[config.mk]
export PLATFORM = ihp-sg13g2
export DESIGN_NAME = pulpino_mailbox_ctrl
export DESIGN_NICKNAME = d
export VERILOG_FILES = /design/src/rtl/pulpino_mailbox_ctrl_pkg.sv /design/src/rtl/pulpino_mailbox_ctrl_fifo.sv /design/src/rtl/pulpino_mailbox_ctrl.sv
export SDC_FILE = /design/constraint.sdc
export NUM_CORES = 1
export LEC_CHECK = 0
export BUFFER_PORTS_ARGS = -buffer_cell sg13g2_buf_4
export CAP_MARGIN = 0
export CORE_ASPECT_RATIO = 0.8
export CORE_MARGIN = 22
export CORE_UTILIZATION = 50
export DETAILED_ROUTE_END_ITERATION = 8
export HOLD_SLACK_MARGIN = 0.02
export PLACE_DENSITY = 0.7
export SLEW_MARGIN = 20
export SYNTH_ARGS = -nofsm -noshare
export SYNTH_HDL_FRONTEND = slang
export SYNTH_SLANG_ARGS = --single-unit
[constraint.sdc]
create_clock -name crypto_clk -period 1.8 [get_ports crypto_clk]
set_input_delay 0 -clock crypto_clk [delete_from_list [all_inputs] [get_ports crypto_clk]]
set_output_delay 0 -clock crypto_clk [all_outputs]
set_load 0.005 [all_outputs]
[src/rtl/pulpino_mailbox_ctrl_pkg.sv]
// pulpino_mailbox_ctrl_pkg: shared types for the PULPino mailbox.
// Flag bit positions and TX/RX state encodings.
package pulpino_mailbox_ctrl_pkg;

  localparam int MBOX_W             = 8;
  localparam int MBOX_EXT_VALID_BIT = 0;
  localparam int MBOX_EXT_ACK_BIT   = 1;
  localparam int MBOX_ERR_BIT       = 7;
  localparam int MBOX_P_ACK_BIT     = 0;
  localparam int MBOX_P_VALID_BIT   = 1;

  typedef enum logic [2:0] {
    TX_IDLE     = 3'b000,
    TX_SETUP    = 3'b001,
    TX_WAIT_ACK = 3'b010,
    TX_WAIT_REL = 3'b011,
    TX_ERR      = 3'b100
  } tx_state_e;

  typedef enum logic {
    RX_IDLE     = 1'b0,
    RX_WAIT_REL = 1'b1
  } rx_state_e;

  function automatic logic [MBOX_W-1:0] mbox_flags(
    input logic v,
    input logic a,
    input logic e
  );
    logic [MBOX_W-1:0] f;
    f                     = '0;
    f[MBOX_EXT_VALID_BIT] = v;
    f[MBOX_EXT_ACK_BIT]   = a;
    f[MBOX_ERR_BIT]       = e;
    return f;
  endfunction

endpackage

[src/rtl/pulpino_mailbox_ctrl_fifo.sv]
// pulpino_mbox_fifo: synchronous FIFO, head word visible on rd_data.
// Push while full succeeds only together with a pop.
module pulpino_mbox_fifo
  import pulpino_mailbox_ctrl_pkg::*;
#(
  parameter int WIDTH = 8,
  parameter int DEPTH = 16
) (
  input  logic                     clk,
  input  logic                     rst,
  input  logic                     wr_en,
  input  logic [WIDTH-1:0]         wr_data,
  input  logic                     rd_en,
  output logic [WIDTH-1:0]         rd_data,
  output logic                     full,
  output logic                     empty,
  output logic [$clog2(DEPTH):0]   count
);

  localparam int AW = $clog2(DEPTH);

  logic [WIDTH-1:0] mem [DEPTH];
  logic [AW-1:0]    wr_ptr;
  logic [AW-1:0]    rd_ptr;
  logic [AW:0]      cnt;
  logic             wr_ok;
  logic             rd_ok;

  assign full  = (cnt == (AW+1)'(DEPTH));
  assign empty = (cnt == '0);
  assign count = cnt;

  assign rd_data = mem[rd_ptr];
  assign rd_ok   = rd_en && !empty;
  assign wr_ok   = wr_en && (!full || rd_ok);

  // storage array, no reset needed
  always_ff @(posedge clk) begin
    if (wr_ok) mem[wr_ptr] <= wr_data;
  end

  // pointers wrap naturally; occupancy tracks push/pop
  always_ff @(posedge clk) begin
    if (rst) begin
      wr_ptr <= '0;
      rd_ptr <= '0;
      cnt    <= '0;
    end else begin
      if (wr_ok) wr_ptr <= wr_ptr + 1'b1;
      if (rd_ok) rd_ptr <= rd_ptr + 1'b1;
      unique case ({wr_ok, rd_ok})
        2'b10:   cnt <= cnt + 1'b1;
        2'b01:   cnt <= cnt - 1'b1;
        default: cnt <= cnt;
      endcase
    end
  end

endmodule

[src/rtl/pulpino_mailbox_ctrl.sv]
// pulpino_mailbox_ctrl: host<->PULPino byte mailbox sequencer.
// TX FIFO + 4-phase TX handshake, one-deep RX buffer.
module pulpino_mailbox_ctrl
  import pulpino_mailbox_ctrl_pkg::*;
#(
  parameter int pFIFO_DEPTH = 16,
  parameter int pTIMEOUT    = 1000,
  parameter int pTIMEOUT_W  = 16
) (
  input  logic                         crypto_clk,
  input  logic                         reset_i,
  input  logic                         tx_wr_en,
  input  logic [7:0]                   tx_wr_data,
  output logic                         tx_full,
  output logic [$clog2(pFIFO_DEPTH):0] tx_count,
  output logic [7:0]                   rx_data,
  output logic                         rx_valid,
  input  logic                         rx_rd_en,
  input  logic                         clear_err,
  input  logic [7:0]                   I_pulpino_data,
  input  logic [7:0]                   I_pulpino_flags,
  output logic [7:0]                   O_ext_data,
  output logic [7:0]                   O_ext_flags,
  output logic                         O_busy,
  output logic                         O_timeout,
  output logic                         O_overflow
);

  localparam logic [pTIMEOUT_W-1:0] TMO =
    pTIMEOUT_W'(pTIMEOUT);
  localparam bit TMO_EN = (pTIMEOUT != 0);

  logic p_ack;
  logic p_valid;
  logic unused_flags;

  assign p_ack        = I_pulpino_flags[MBOX_P_ACK_BIT];
  assign p_valid      = I_pulpino_flags[MBOX_P_VALID_BIT];
  assign unused_flags = ^I_pulpino_flags[7:2];

  logic       fifo_rd;
  logic       fifo_full;
  logic       fifo_empty;
  logic [7:0] fifo_head;
  logic       fifo_ne_q;

  pulpino_mbox_fifo #(
    .WIDTH (8),
    .DEPTH (pFIFO_DEPTH)
  ) u_fifo (
    .clk     (crypto_clk),
    .rst     (reset_i),
    .wr_en   (tx_wr_en),
    .wr_data (tx_wr_data),
    .rd_en   (fifo_rd),
    .rd_data (fifo_head),
    .full    (fifo_full),
    .empty   (fifo_empty),
    .count   (tx_count)
  );

  assign tx_full = fifo_full;

  tx_state_e             tx_state_q, tx_state_d;
  logic [pTIMEOUT_W-1:0] cnt_q, cnt_d, cnt_inc;
  logic [7:0]            ext_data_q, ext_data_d;
  logic                  ext_valid_q, ext_valid_d;
  logic                  tmo_hit;
  logic                  ovf_hit;
  logic                  timeout_q, timeout_d;
  logic                  overflow_q, overflow_d;
  logic                  err_q, err_d;

  rx_state_e  rx_state_q, rx_state_d;
  logic [7:0] rx_data_q, rx_data_d;
  logic       rx_valid_q, rx_valid_d;
  logic       ext_ack_q, ext_ack_d;

  assign cnt_inc = cnt_q + 1'b1;

  // TX next-state: pop, present data, raise VALID, await ACK/release
  always_comb begin
    tx_state_d  = tx_state_q;
    cnt_d       = cnt_q;
    ext_data_d  = ext_data_q;
    ext_valid_d = ext_valid_q;
    fifo_rd     = 1'b0;
    tmo_hit     = 1'b0;
    unique case (tx_state_q)
      TX_IDLE: begin
        if (fifo_ne_q && !fifo_empty) begin
          fifo_rd    = 1'b1;
          ext_data_d = fifo_head;
          tx_state_d = TX_SETUP;
        end
      end
      TX_SETUP: begin
        ext_valid_d = 1'b1;
        cnt_d       = '0;
        tx_state_d  = TX_WAIT_ACK;
      end
      TX_WAIT_ACK: begin
        if (p_ack) begin
          ext_valid_d = 1'b0;
          cnt_d       = '0;
          tx_state_d  = TX_WAIT_REL;
        end else if (TMO_EN && cnt_inc == TMO) begin
          tmo_hit     = 1'b1;
          ext_valid_d = 1'b0;
          cnt_d       = '0;
          tx_state_d  = TX_ERR;
        end else begin
          cnt_d = cnt_inc;
        end
      end
      TX_WAIT_REL: begin
        if (!p_ack) begin
          cnt_d      = '0;
          tx_state_d = TX_IDLE;
        end else if (TMO_EN && cnt_inc == TMO) begin
          tmo_hit    = 1'b1;
          cnt_d      = '0;
          tx_state_d = TX_ERR;
        end else begin
          cnt_d = cnt_inc;
        end
      end
      TX_ERR: begin
        if (clear_err) tx_state_d = TX_IDLE;
      end
      default: tx_state_d = TX_IDLE;
    endcase
  end

  // sticky errors: a new error wins over clear_err
  always_comb begin
    ovf_hit    = tx_wr_en && fifo_full && !fifo_rd;
    timeout_d  = tmo_hit | (timeout_q & ~clear_err);
    err_d      = tmo_hit | (err_q & ~clear_err);
    overflow_d = ovf_hit | (overflow_q & ~clear_err);
  end

  // RX next-state: capture when buffer free, hold ACK until release
  always_comb begin
    rx_state_d = rx_state_q;
    rx_data_d  = rx_data_q;
    rx_valid_d = rx_valid_q;
    ext_ack_d  = ext_ack_q;
    if (rx_rd_en && rx_valid_q) rx_valid_d = 1'b0;
    unique case (rx_state_q)
      RX_IDLE: begin
        if (p_valid && !rx_valid_q) begin
          rx_data_d  = I_pulpino_data;
          rx_valid_d = 1'b1;
          ext_ack_d  = 1'b1;
          rx_state_d = RX_WAIT_REL;
        end
      end
      RX_WAIT_REL: begin
        if (!p_valid) begin
          ext_ack_d  = 1'b0;
          rx_state_d = RX_IDLE;
        end
      end
      default: rx_state_d = RX_IDLE;
    endcase
  end

  // TX state, counter and error registers
  always_ff @(posedge crypto_clk) begin
    if (reset_i) begin
      tx_state_q  <= TX_IDLE;
      cnt_q       <= '0;
      ext_data_q  <= '0;
      ext_valid_q <= 1'b0;
      fifo_ne_q   <= 1'b0;
      timeout_q   <= 1'b0;
      overflow_q  <= 1'b0;
      err_q       <= 1'b0;
    end else begin
      tx_state_q  <= tx_state_d;
      cnt_q       <= cnt_d;
      ext_data_q  <= ext_data_d;
      ext_valid_q <= ext_valid_d;
      fifo_ne_q   <= !fifo_empty;
      timeout_q   <= timeout_d;
      overflow_q  <= overflow_d;
      err_q       <= err_d;
    end
  end

  // RX state and capture registers
  always_ff @(posedge crypto_clk) begin
    if (reset_i) begin
      rx_state_q <= RX_IDLE;
      rx_data_q  <= '0;
      rx_valid_q <= 1'b0;
      ext_ack_q  <= 1'b0;
    end else begin
      rx_state_q <= rx_state_d;
      rx_data_q  <= rx_data_d;
      rx_valid_q <= rx_valid_d;
      ext_ack_q  <= ext_ack_d;
    end
  end

  assign O_ext_data  = ext_data_q;
  assign O_ext_flags = mbox_flags(ext_valid_q, ext_ack_q, err_q);
  assign O_busy      = (tx_state_q != TX_IDLE) || !fifo_empty;
  assign O_timeout   = timeout_q;
  assign O_overflow  = overflow_q;
  assign rx_data     = rx_data_q;
  assign rx_valid    = rx_valid_q;

endmodule
== Yosys cells after proc, flatten, opt, wreduce, memory -nomap -nowiden ==
Memories as Yosys holds them, arrays and structs flattened. A register that Yosys moved wholly into a read port is not among the register bits.
Index checks and enable logic that the tools add are counted.

* Register bits after elaboration: 48
* Bits in writable memories: 128
* Input port bits: 29
* Output and inout port bits: 34
* Memories: 1

* Add/subtract/negate cells: 5
* Equal/unequal tests: 13
* Mux-type cells: 31
* Bitwise gates (word level): 8
* Reductions and logical operators: 24

{| class="wikitable"
|+ Memory list
! name !! words !! bits a word !! rd ports !! clocked after memory_dff !! wr ports !! RTL line !! text
|-
| u_fifo.mem || 16 || 8 || 1 || 1 || 1 || pulpino_mailbox_ctrl_fifo.sv:22 || <nowiki>logic [WIDTH-1:0] mem [DEPTH];</nowiki>
|}

{| class="wikitable"
|+ Operators by type and width
! operator !! count
|-
| $mux 16 || 3
|-
| $pmux 16 s3 || 1
|-
| $add 16x1->16 const B || 1
|-
| $eq 16x10->1 const B || 1
|-
| $mux 1 || 16
|-
| $mux 3 || 5
|-
| $pmux 3 s5 || 1
|-
| $pmux 5 s2 || 1
|-
| $reduce_and 2->1 || 5
|-
| $add 4x1->4 const B || 2
|-
| $ne 2x2->1 const B || 4
|-
| $pmux 1 s2 || 4
|-
| $logic_and 1x1->1 || 7
|-
| $eq 3x2->1 const B || 2
|-
| $reduce_bool 3->1 || 2
|-
| $add 5x1->5 const B || 1
|-
| $eq 5x5->1 const B || 1
|-
| $logic_not 5->1 || 1
|-
| $sub 5x1->5 const B || 1
|-
| $logic_not 1->1 || 4
|-
| $reduce_bool 2->1 || 2
|-
| $and 1x1->1 || 3
|-
| $eq 3x1->1 const B || 1
|-
| $eq 3x3->1 const B || 1
|-
| other kinds (7) || 11
|}

== Depth between registers and ports, before layout ==
Gate-level depths: netlist of run 1.

* Depth after elaboration: 10
* Mapped depth: 10
* Mapped depth without buffers: 7

== Cells and area by module ==
From an unflattened synthesis of run 1, not the netlist that was laid out.

* Cells, all modules: 732
* Area, all modules: 16639.5 µm²

{| class="wikitable"
|+ Modules (own cells, without submodules)
! module !! instances !! cells an instance !! area an instance (µm²)
|-
| pulpino_mbox_fifo || 1 || 463 || 12533.8
|-
| pulpino_mailbox_ctrl || 1 || 269 || 4105.7
|}

== Least setup slack after synthesis of run 1 ==
OpenSTA, ideal clock, no wires.

* Kind: reg-to-reg
* From: reg cnt_q[7]
* To: reg tx_state_q[0]
* Library setup time: 0.139 ns
* Arrival: 1.145 ns
* Required time: 1.661 ns
* Path slack: 0.517 ns
* Stages on the path, launching flop included: 9
* Buffers on the path: 2
* Period minus slack after synthesis: 1.283 ns
* Cells stage by stage: dfrbpq_1 -> buf_8 -> nand4_1 -> nor3_2 -> mux2_1 -> nand4_1 -> buf_4 -> nand4_1 -> a221oi_1

* Word-level cells in the longest chain between the ends: 5
* Elaborated cells on any way between the ends: 6
* Classes of those cells: add/sub (1); eq/ne (1); mux (4)

{| class="wikitable"
|+ Ends and longest elaborated chain
! what !! RTL line !! text
|-
| from (decl) || pulpino_mailbox_ctrl.sv:65 || <nowiki>logic [pTIMEOUT_W-1:0] cnt_q, cnt_d, cnt_inc;</nowiki>
|-
| from (signal assigned) || pulpino_mailbox_ctrl.sv:182 || <nowiki>cnt_q <= cnt_d;</nowiki>
|-
| $add 16x1->16 * || pulpino_mailbox_ctrl.sv:79 || <nowiki>assign cnt_inc = cnt_q + 1'b1;</nowiki>
|-
| $eq 16x10->1 * || pulpino_mailbox_ctrl.sv:107, pulpino_mailbox_ctrl.sv:120 ||
|-
| $mux 3 * || - ||
|-
| $mux 3, on equally long branches || - ||
|-
| $pmux 3 s5 * || - ||
|-
| to (signal assigned) || pulpino_mailbox_ctrl.sv:181 || <nowiki>tx_state_q <= tx_state_d;</nowiki>
|-
| to (decl) || pulpino_mailbox_ctrl.sv:64 || <nowiki>tx_state_e tx_state_q, tx_state_d;</nowiki>
|}

Every way passes the cells marked *; elsewhere a longest branch is shown, timed or not.
A chain may end at the register's enable or synchronous reset.

== Final worst setup path of run 1 ==
* From: reg cnt_q[3]
* To: reg tx_state_q[0]

Same word-level chain as after synthesis.

==> summary.md, run 1 <==
| Metric | Value |
|---|---|
| Placer congestion estimate | `0.527` |
| Tapcell Cnt | `0` |
| CP Depth | `7` |
| Max H-tree Level | `5` |
| TritonCTS Buffers | `49` |
| Syn-to-layout area delta | `23.6%` |
| Dpl cells | `951` |
| Slew of the pin with the lowest slew margin | `414 ps` |
| Critical path class | `flip-flop to flip-flop` |
| Die area | `50600 um2` |
| Clock Latency Late Sink | `370 ps` |
| Post-synthesis simple-gate area fraction | `10.1%` |
| NetSw | `2.19 mW` |
| Failing checks | `fanout limit, setup timing` |
| Max-cap violation count | `0` |
| Vias in the first global route | `6232` |
| Synth warn | `1` |
| Clock Skews | `6.94 ps` |
| Syn Inst Count | `714` |
| Pre-antenna DRT Iters | `4` |
| Die Y | `206 um` |
| Final WL | `27.4 mm` |
| Max-fanout violation count | `1` |
| Largest family of logic cells by synthesized area | `multiplexers` |
| Final count of pins violating max slew | `0` |
| Clock network power share | `32.7%` |
| Fin crit period | `1800 ps` |
| Share of cells above drive strength 1 | `12.3%` |
| Worst r2r src | `cnt_q[3]$_SDFFE_PP0P_` |
| Final instance area | `20200 um2` |
| Vias | `5728` |
| Multiplexer area fraction after synthesis | `23.9%` |
| Slew headroom | `83.5%` |
| CP Buf/Inv Count | `1` |
| DR WL/cell | `26.4 um` |
| First-pass GRT wire length | `42.7 mm` |
| Largest net degree at the start of global routing | `17` |
| Fin cells | `1036` |
| Post-synth cell types | `40` |
| Compound-Gate Fraction of Synth Area | `3.90%` |
| Nets | `1059` |
| Register area share after synthesis | `55.2%` |
| Worst VDD drop | `7.19 mV` |
| Clock Path Buffers | `3` |
| CTS clk-pin slew, worst paths | `30 ps` |
| CP max stage delay | `420 ps` |
| Antenna viol nets, final | `0` |
| Initial drt markers | `300` |
| Reg-to-reg endpoint | `tx_state_q[0]$_SDFFE_PP0P_` |
| Pint | `9.88 mW` |
| CTS tree | `done` |
| # clock sinks | `184` |
| Setup_tns | `-3.69 ps` |
| Final worst slack | `-3.69 ps` |
| Ant diodes | `0` |
| Number of synthesized register bits | `184` |
| Power density of the placed cells | `598 nW/um2` |
| Sw Share | `18.2%` |
| Slowest cell on crit path | `dlygate4sd3_1` |
| Residual DRC | `0` |
| Core box area | `32000 um2` |
| Setup slack, reg-to-reg | `-4 ps` |
| I/O pin count | `63` |
| Row count | `42` |
| Data arrival, critical path | `2060 ps` |
| Critical path launch point | `cnt_q[3]$_SDFFE_PP0P_` |
| Period utilisation layout | `100%` |
| Starting density of the core | `51.0%` |
| DPL Wire Length | `20.1 mm` |
| WP data required | `2050 ps` |
| RSZ-0062 raised after global routing | `yes` |
| Clock root cell | `buf_8` |
| GRT Residual Overflow | `0` |
| Max frequency | `0.554 GHz` |
| Status | `finished with violations` |
| Die W | `246 um` |
| Power share of the combinational group | `14.7%` |
| Antenna violations before repair | `0` |
| Final setup viols | `1` |
| Synth Cell Area | `16300 um2` |
| Syn avg cell area | `22.9 um2` |
| Overall global routing resource usage | `7.31%` |
| Via/cell ratio | `5.53` |
| Crit Path Max Fanout | `5` |
| CP Capture Type | `flip-flop` |
| Pre-CTS setup slack | `111 ps` |
| Dpl cell area | `18200 um2` |
| Most frequent CP cell | `nand4_1` |
| CP delay by family, top | `simple AND/OR/NAND/NOR gates` |
| Leak | `881 nW` |
| Hold Vio Cnt, Final | `0` |
| Worst setup SP type | `flip-flop` |
| Seq pwr share | `52.6%` |
| Xor-xnor portion of the synthesized cell area | `1.25%` |
| Top FF cell, synth | `dfrbpq_1` |
| Critical Path Sink | `tx_state_q[0]$_SDFFE_PP0P_` |
| Reg2Reg Depth | `7` |
| Hold Crit Class | `input pin to flip-flop` |
| Input/output buffers | `51` |
| CP Cell Sequence | `and4_1 -> nand3_1 -> o21ai_1 -> nand4_1 -> nand4_1 -> a221oi_1 -> dlygate4sd3_1` |
==> power by group through the flow <==
stage | combinational, mW | sequential, mW | clock (mW)
5_1_grt | 1.92 | 6.39 | 4.17
6_report | 1.78 | 6.35 | 3.94
3_3_place_gp | 1.72 | 6.40 | 0
4_1_cts | 1.78 | 6.36 | 4.00
3_5_place_dp | 1.73 | 6.40 | 0
2_1_floorplan | 1.31 | 6.33 | 0
==> cell usage in the layout, fill, tap and decap left out, types with 4 or more instances in the layout <==
cell type | Yosys | final
a21oi_1 | 35 | 35
a21oi_2 | 4 | 4
a22oi_1 | 6 | 6
and2_1 | 8 | 8
buf_1 | 49 | 75
buf_16 | 0 | 16
buf_2 | 9 | 8
buf_4 | 19 | 53
buf_8 | 5 | 33
dfrbpq_1 | 184 | 183
dlygate4sd3_1 | 0 | 24
inv_1 | 12 | 20
mux2_1 | 131 | 131
mux4_1 | 40 | 40
nand2_1 | 53 | 53
nand2b_1 | 9 | 9
nand3_1 | 19 | 19
nand3b_1 | 5 | 5
nand4_1 | 14 | 14
nor2_1 | 39 | 39
nor3_1 | 7 | 7
o21ai_1 | 17 | 17
or2_1 | 4 | 4
or3_1 | 5 | 5
tiehi | 1 | 184
tielo | 1 | 5
xnor2_1 | 6 | 6
xor2_1 | 8 | 8
==> per-stage QoR <==
stage / hold slack (ps) / utilization, % / total power, mW
global route: 112 / 63.0 / 12.5
detailed placement: 141 / 56.8 / 8.13
finish: 133 / 63.0 / 12.1
floorplan: 85.5 / - / 7.64
global placement: 147 / 56.8 / 8.11
CTS: 113 / 62.9 / 12.1
==> timing repair <==
action	4_1_cts	5_1_grt
resized for setup	0	1
hold buffers	24	0
endpoints found under the hold margin	104	0
setup endpoints to repair	0	17
setup buffers	0	4
==> area by class of cell <==
cell class	instances	area (um2)
clock buffer	49	1500
clock inverter	8	43.5
sequential	184	9020
fill	1518	11800
timing repair buffer	160	1780
inverter	13	72.6
tie	189	1370
multi-input combinational	433	6390
==> synthesized netlist by cell type (8+ instances only) <==
library cell | number | area (um2)
dfrbpq_1 | 184 | 9010
mux2_1 | 131 | 2380
nand2_1 | 53 | 385
buf_1 | 49 | 356
mux4_1 | 40 | 1520
nor2_1 | 39 | 283
a21oi_1 | 35 | 318
buf_4 | 19 | 276
nand3_1 | 19 | 172
o21ai_1 | 17 | 154
nand4_1 | 14 | 152
inv_1 | 12 | 65.3
buf_2 | 9 | 81.6
nand2b_1 | 9 | 81.6
and2_1 | 8 | 72.6
xor2_1 | 8 | 116
==> tightest hold or removal path, delay by kind of cell <==
family | cells | cell delay (ps)
buf+inv | 2 | 440
compound gates | 1 | 30
==> worst min path at each step <==
stage                             startpoint               endpoint  slack (ps)  cells after the start
after floorplan           I_pulpino_flags[1]  rx_state_q$_SDFF_PP0_          90                      2
after global placement               reset_i  cnt_q[1]$_SDFFE_PP0P_         150                      2
after detailed placement             reset_i  cnt_q[1]$_SDFFE_PP0P_         140                      2
after CTS                            reset_i  cnt_q[1]$_SDFFE_PP0P_         110                      3
after global routing                 reset_i  cnt_q[1]$_SDFFE_PP0P_         110                      3
final                                reset_i  cnt_q[1]$_SDFFE_PP0P_         130                      3
==> state kept, by name, indices dropped and copies added (netlist names) <==
signal	count
ext_valid_q	1
err_q	1
tx_state_q	3
rx_valid	1
O_overflow	1
O_ext_data	8
fifo_ne_q	1
u_fifo.rd_ptr	4
rx_state_q	1
u_fifo.wr_ptr	4
u_fifo.count	5
rx_data	8
cnt_q	16
u_fifo.mem	128
ext_ack_q	1
O_timeout	1
==> per-layer routing <==
metal / wire, um / vias up / GRT usage, %
Metal3: 12700 / 43 / 12.3
Metal4: 150 / 2 / 0
Metal5: 2 / - / 0
Metal2: 14500 / 2527 / 17.5
Metal1: - / 3156 / -
==> kinds of logic (layout without fill, tap and decap cells) <==
family,after synthesis,after routing
DFF,184,184
and+or+nand+nor,183,183
muxes,171,171
buffers and inverters,95,230
AOI/OAI and AO/OA,65,65
xor gates and xnor gates,14,14
other,2,189
(Power assumes the default switching activity.)
==> run 2, diff against run 1 <==
--- a/config.mk
+++ b/config.mk
@@ -5,6 +5,7 @@
 export SDC_FILE = /design/constraint.sdc
 export NUM_CORES = 1
 export LEC_CHECK = 0
+export ABC_CLOCK_PERIOD_IN_PS = 1800
 export BUFFER_PORTS_ARGS = -buffer_cell sg13g2_buf_4
 export CAP_MARGIN = 0
 export CORE_ASPECT_RATIO = 0.8
@@ -12,7 +13,7 @@
 export CORE_UTILIZATION = 50
 export DETAILED_ROUTE_END_ITERATION = 8
 export HOLD_SLACK_MARGIN = 0.02
-export PLACE_DENSITY = 0.7
+export PLACE_DENSITY = 0.75
 export SLEW_MARGIN = 20
 export SYNTH_ARGS = -nofsm -noshare
 export SYNTH_HDL_FRONTEND = slang
==> summary.md, run 2 (synthesized netlist as in run 1, its figures left out) <==
| Metric | Value |
|---|---|
| Share of cells above drive strength 1 | `12.4%` |
| Biggest regs | `u_fifo.mem x128, cnt_q x16` |
| Die Y | `206 um` |
| Data arrival, critical path | `2010 ps` |
| Initial drt markers | `235` |
| Vias | `5781` |
| First-pass GRT wire length | `42.2 mm` |
| Via/cell ratio | `5.63` |
| DR WL/cell | `26.6 um` |
| Status | `finished with violations` |
| Clock Path Buffers | `3` |
| Period utilisation layout | `98.0%` |
| Clock Skews | `5.57 ps` |
| Worst VDD drop | `5.06 mV` |
| Failing checks | `fanout limit` |
| GR Util Metal2 | `17.4%` |
| I/O pin count | `63` |
| Placer congestion estimate | `0.516` |
| Pre-antenna DRT Iters | `4` |
| Biggest register | `u_fifo.mem` |
| Worst setup SP type | `flip-flop` |
| GRT Residual Overflow | `0` |
| Register Area | `9010 um2` |
| RSZ-0062 raised after global routing | `no` |
| Number of gates resized after CTS | `0` |
| GR Util Metal3 | `12.1%` |
| Hold Vio Cnt, Final | `0` |
| Post-CTS Setup Repair Bufs | `0` |
| Antenna viol nets, final | `0` |
| Multi-input gate area | `6390 um2` |
| Pre-CTS setup slack | `91.0 ps` |
| Residual DRC | `0` |
| Vias in the first global route | `6125` |
| Design Power | `12.1 mW` |
| Clock root cell | `buf_8` |
| Critical path class | `flip-flop to flip-flop` |
| CTS clk-pin slew, worst paths | `30 ps` |
| Row count | `42` |
| Setup slack, reg-to-reg | `40 ps` |
| Antenna violations before repair | `0` |
| Nets | `1049` |
| Die W | `246 um` |
| Commonest non-fill, non-tap cells in the layout | `dfrbpq_1, tiehi, mux2_1, buf_1, nand2_1` |
| Syn-to-layout area delta | `23.4%` |
| Metal4 Usage GRT | `0%` |
| TritonCTS Buffers | `49` |
| WP data required | `2050 ps` |
| Worst r2r src | `tx_state_q[1]$_SDFFE_PP0P_` |
| Final setup viols | `0` |
| Max frequency | `0.567 GHz` |
| Slew headroom | `63.9%` |
| Final count of pins violating max slew | `0` |
| Critical Path Sink | `u_fifo.mem[13][2]$_DFFE_PP_` |
| Reg-to-reg endpoint | `u_fifo.mem[13][2]$_DFFE_PP_` |
| Max-fanout violation count | `1` |
| GRT Max-Usage Layer | `Metal2` |
| CTS tree | `done` |
| Dpl cell area | `18200 um2` |
| Final instance area | `20100 um2` |
| Max H-tree Level | `5` |
| Largest net degree at the start of global routing | `17` |
| Starting density of the core | `51.0%` |
| Core box area | `32000 um2` |
| # clock sinks | `184` |
| Number of fill cells | `1503` |
| Reg2Reg Depth | `6` |
| Hold Crit Class | `input pin to flip-flop` |
| Fin crit period | `1760 ps` |
| Final WL | `27.3 mm` |
| Slew of the pin with the lowest slew margin | `905 ps` |
| Setup_tns | `0 ps` |
| Tapcell Cnt | `0` |
| Clock Latency Late Sink | `370 ps` |
| Overall global routing resource usage | `7.23%` |
| Power density of the placed cells | `599 nW/um2` |
| DPL Wire Length | `19.9 mm` |
| Max reg flops | `128` |
| Max-cap violation count | `0` |
| Input/output buffers | `51` |
| Die area | `50600 um2` |
| Final worst slack | `35.7 ps` |
| Crit Path Max Fanout | `8` |
| Ant diodes | `0` |
| CP Capture Type | `flip-flop` |
| Critical path launch point | `tx_state_q[1]$_SDFFE_PP0P_` |
| Leak | `886 nW` |
[run 2: how the worst min path moves through the flow]
| stage | slack, ps | from | depth (start not counted) | to |
|---|---|---|---|---|
| after global placement | 160 | reset_i | 2 | cnt_q[4]$_SDFFE_PP0P_ |
| after global routing | 150 | reset_i | 3 | cnt_q[4]$_SDFFE_PP0P_ |
| final | 160 | reset_i | 3 | cnt_q[4]$_SDFFE_PP0P_ |
| after CTS | 140 | reset_i | 3 | cnt_q[4]$_SDFFE_PP0P_ |
| after floorplan | 90 | I_pulpino_flags[1] | 2 | rx_state_q$_SDFF_PP0_ |
| after detailed placement | 160 | reset_i | 2 | cnt_q[4]$_SDFFE_PP0P_ |
[run 2: routing by layer]
metal   wire [um]  vias to the layer above
Metal5          0                        -
Metal4        273                        0
Metal3      12600                       50
Metal2      14400                     2597
Metal1          -                     3134
[run 2: critical path, cell delays in order (launching register included)]
cell	delay (ps)
dfrbpq_1	190
nor2_2	60
nand3b_1	150
a21oi_2	110
and2_1	130
nand4_1	720
mux2_1	280
[run 2: cell type report]
cell class | count | share of cell area, %
clock inverters | 8 | 0.216
multi-input cells | 433 | 31.7
flip-flops and latches | 184 | 44.7
repair buffers | 150 | 8.69
inverters | 13 | 0.360
tie cells | 189 | 6.81
clock buffers | 49 | 7.47
[run 2: where the power goes]
part           switching, mW  internal, mW
combinational          0.691          1.07
sequential             0.197          6.17
clock                   1.29          2.65
[run 2: repair_timing]
| action | in CTS | in global routing |
|---|---|---|
| endpoints found under the setup margin | 0 | 9 |
| hold buffers | 22 | 0 |
| hold endpoints to repair | 116 | 0 |
[run 2: stage by stage]
| stage | hold WS, ps | utilization [%] | std cells |
|---|---|---|---|
| global route | 152 | 62.9 | 1026 |
| floorplan | 85.5 | - | 901 |
| detailed placement | 165 | 57.0 | 947 |
| CTS | 140 | 62.9 | 1026 |
| finish | 161 | 62.9 | 1026 |
| global placement | 165 | 57.0 | 947 |
==> run 3, diff against run 2 <==
--- a/config.mk
+++ b/config.mk
@@ -8,12 +8,14 @@
 export ABC_CLOCK_PERIOD_IN_PS = 1800
 export BUFFER_PORTS_ARGS = -buffer_cell sg13g2_buf_4
 export CAP_MARGIN = 0
+export CELL_PAD_IN_SITES_DETAIL_PLACEMENT = 0
+export CELL_PAD_IN_SITES_GLOBAL_PLACEMENT = 2
 export CORE_ASPECT_RATIO = 0.8
 export CORE_MARGIN = 22
-export CORE_UTILIZATION = 50
+export CORE_UTILIZATION = 44
 export DETAILED_ROUTE_END_ITERATION = 8
 export HOLD_SLACK_MARGIN = 0.02
-export PLACE_DENSITY = 0.75
+export PLACE_DENSITY = 0.86
 export SLEW_MARGIN = 20
 export SYNTH_ARGS = -nofsm -noshare
 export SYNTH_HDL_FRONTEND = slang
==> summary.md, run 3 (synthesized netlist as in run 1, its figures left out) <==
| Metric | Value |
|---|---|
| Status | `finished with violations` |
| Failing checks | `fanout limit` |
| Hold wc startpoint | `I_pulpino_flags[1]` |
| Final WL | `27.7 mm` |
| Pre-antenna DRT Iters | `4` |
| Share of cells above drive strength 1 | `12.9%` |
| Seq pwr share | `52.6%` |
| Worst VDD drop | `15.8 mV` |
| Clock Skews | `5.44 ps` |
| TritonCTS Buffers | `49` |
| Worst r2r src | `tx_state_q[2]$_SDFFE_PP0P_` |
| DR WL/cell | `26.9 um` |
| Via/cell ratio | `5.57` |
| Die Y | `216 um` |
| RSZ-0062 raised after global routing | `no` |
| Final Util | `55.0%` |
| DPL Wire Length | `20.2 mm` |
| Period utilisation layout | `90.4%` |
| Nets | `1052` |
| Largest net degree at the start of global routing | `17` |
| Max-fanout violation count | `1` |
| Core box area | `36600 um2` |
| Pint | `9.87 mW` |
| Clock Latency Late Sink | `370 ps` |
| First-pass GRT wire length | `44.1 mm` |
| Metal2 Wirelength | `14.2 mm` |
| CTS clk-pin slew, worst paths | `30 ps` |
| Metal4 wire len | `217 um` |
| Dpl cells | `950` |
| Antenna viol nets, final | `0` |
| Final setup viols | `0` |
| Row count | `45` |
| Number of gates resized after CTS | `0` |
| Setup_tns | `0 ps` |
| Max-cap violation count | `0` |
| Biggest regs | `u_fifo.mem x128, cnt_q x16` |
| Hold Crit Class | `input pin to flip-flop` |
| Metal3 routed WL | `13.3 mm` |
| Clock Path Buffers | `3` |
| CTS tree | `done` |
| Power density of the placed cells | `599 nW/um2` |
| Max H-tree Level | `5` |
| Die area | `56100 um2` |
| Hold Path Sink | `rx_state_q$_SDFF_PP0_` |
| Leak | `1160 nW` |
| Pre-CTS setup slack | `179 ps` |
| Reg-to-reg endpoint | `u_fifo.mem[9][2]$_DFFE_PP_` |
| Fin cells | `1029` |
| Commonest non-fill, non-tap cells in the layout | `dfrbpq_1, tiehi, mux2_1, buf_1` |
| # clock sinks | `184` |
| Reg2Reg Depth | `6` |
| Hold Vio Cnt, Final | `0` |
| Final instance area | `20100 um2` |
| Max reg flops | `128` |
| Die W | `259 um` |
| Power share of the combinational group | `14.7%` |
| Clock root cell | `buf_8` |
| Vias in the first global route | `6446` |
| Clock network power share | `32.7%` |
| Slew headroom | `70.9%` |
| Biggest register | `u_fifo.mem` |
| Initial drt markers | `198` |
| Max frequency | `0.615 GHz` |
| CP Capture Type | `flip-flop` |
| Tapcell Cnt | `0` |
| Fin crit period | `1630 ps` |
| Syn-to-layout area delta | `23.3%` |
| Worst setup SP type | `flip-flop` |
| Critical path class | `flip-flop to flip-flop` |
| Residual DRC | `0` |
| Antenna violations before repair | `0` |
| Starting density of the core | `44.6%` |
| Crit Path Max Fanout | `8` |
| Ant diodes | `0` |
| Input/output buffers | `51` |
| Sw Share | `18.2%` |
| NetSw | `2.19 mW` |
| Setup slack, reg-to-reg | `170 ps` |
| WP data required | `2050 ps` |
| GRT Residual Overflow | `0` |
| I/O pin count | `63` |
| Final count of pins violating max slew | `0` |
| Hold Crit Depth | `4` |
| Final worst slack | `173 ps` |
| Placer congestion estimate | `0.523` |
| Vias | `5735` |
| Data arrival, critical path | `1870 ps` |
| Dpl cell area | `18200 um2` |
| Design Power | `12.1 mW` |
| Overall global routing resource usage | `6.73%` |
| Slew of the pin with the lowest slew margin | `729 ps` |
| Hold WS | `185 ps` |
==> run 3: cell types whose count changed in the layout (fill, tap and decap cells not counted) <==
cell,before,now
buf_1,66,63
buf_2,6,14
buf_4,51,53
buf_8,38,34
==> run 3: power by group through the flow <==
stage | logic, mW | registers, mW | clock network (mW)
6_report | 1.77 | 6.35 | 3.94
3_5_place_dp | 1.75 | 6.40 | 0
3_3_place_gp | 1.75 | 6.39 | 0
5_1_grt | 1.93 | 6.38 | 4.17
4_1_cts | 1.79 | 6.35 | 3.99
2_1_floorplan | 1.31 | 6.33 | 0
==> run 3: timing repair <==
| action | in CTS | in global routing |
|---|---|---|
| setup buffers | 0 | 0 |
| hold buffers | 22 | 0 |
| endpoints found under the hold margin | 106 | 0 |
==> run 3: worst max-delay path, stage by stage (launching register included) <==
cell      delay [ps]
dfrbpq_1         180
nor2_2            80
nand3b_1         150
a21oi_2          120
and2_1           110
nand4_1          600
mux2_1           260
==> run 3: worst max path at each step <==
stage                                 endpoint  depth (start not counted)                  startpoint  slack, ps
finish              u_fifo.mem[9][2]$_DFFE_PP_                          6  tx_state_q[2]$_SDFFE_PP0P_        170
global route        u_fifo.mem[9][3]$_DFFE_PP_                          6  tx_state_q[2]$_SDFFE_PP0P_         40
CTS                 u_fifo.mem[9][5]$_DFFE_PP_                          6  tx_state_q[2]$_SDFFE_PP0P_        170
detailed placement  u_fifo.mem[9][6]$_DFFE_PP_                          6  tx_state_q[2]$_SDFFE_PP0P_        180
global placement    u_fifo.mem[9][1]$_DFFE_PP_                          6  tx_state_q[2]$_SDFFE_PP0P_        250
floorplan           tx_state_q[0]$_SDFFE_PP0P_                          8       cnt_q[7]$_SDFFE_PP0P_        520
==> run 3: metal layers <==
metal	share of wire, %	vias to the layer above	global-route usage [%]
Metal5	0	-	0
Metal4	0.78	0	0
Metal3	48	25	11.8
Metal2	51	2567	15.5
Metal1	-	3143	-
==> run 3: cell type report <==
type                       count  area (um2)
tie                          189        1370
timing repair buffer         153        1740
inverter                      13        72.6
sequential                   184        9010
fill                        1915       16400
clock buffer                  49        1500
multi-input combinational    433        6390
clock inverter                 8        43.5
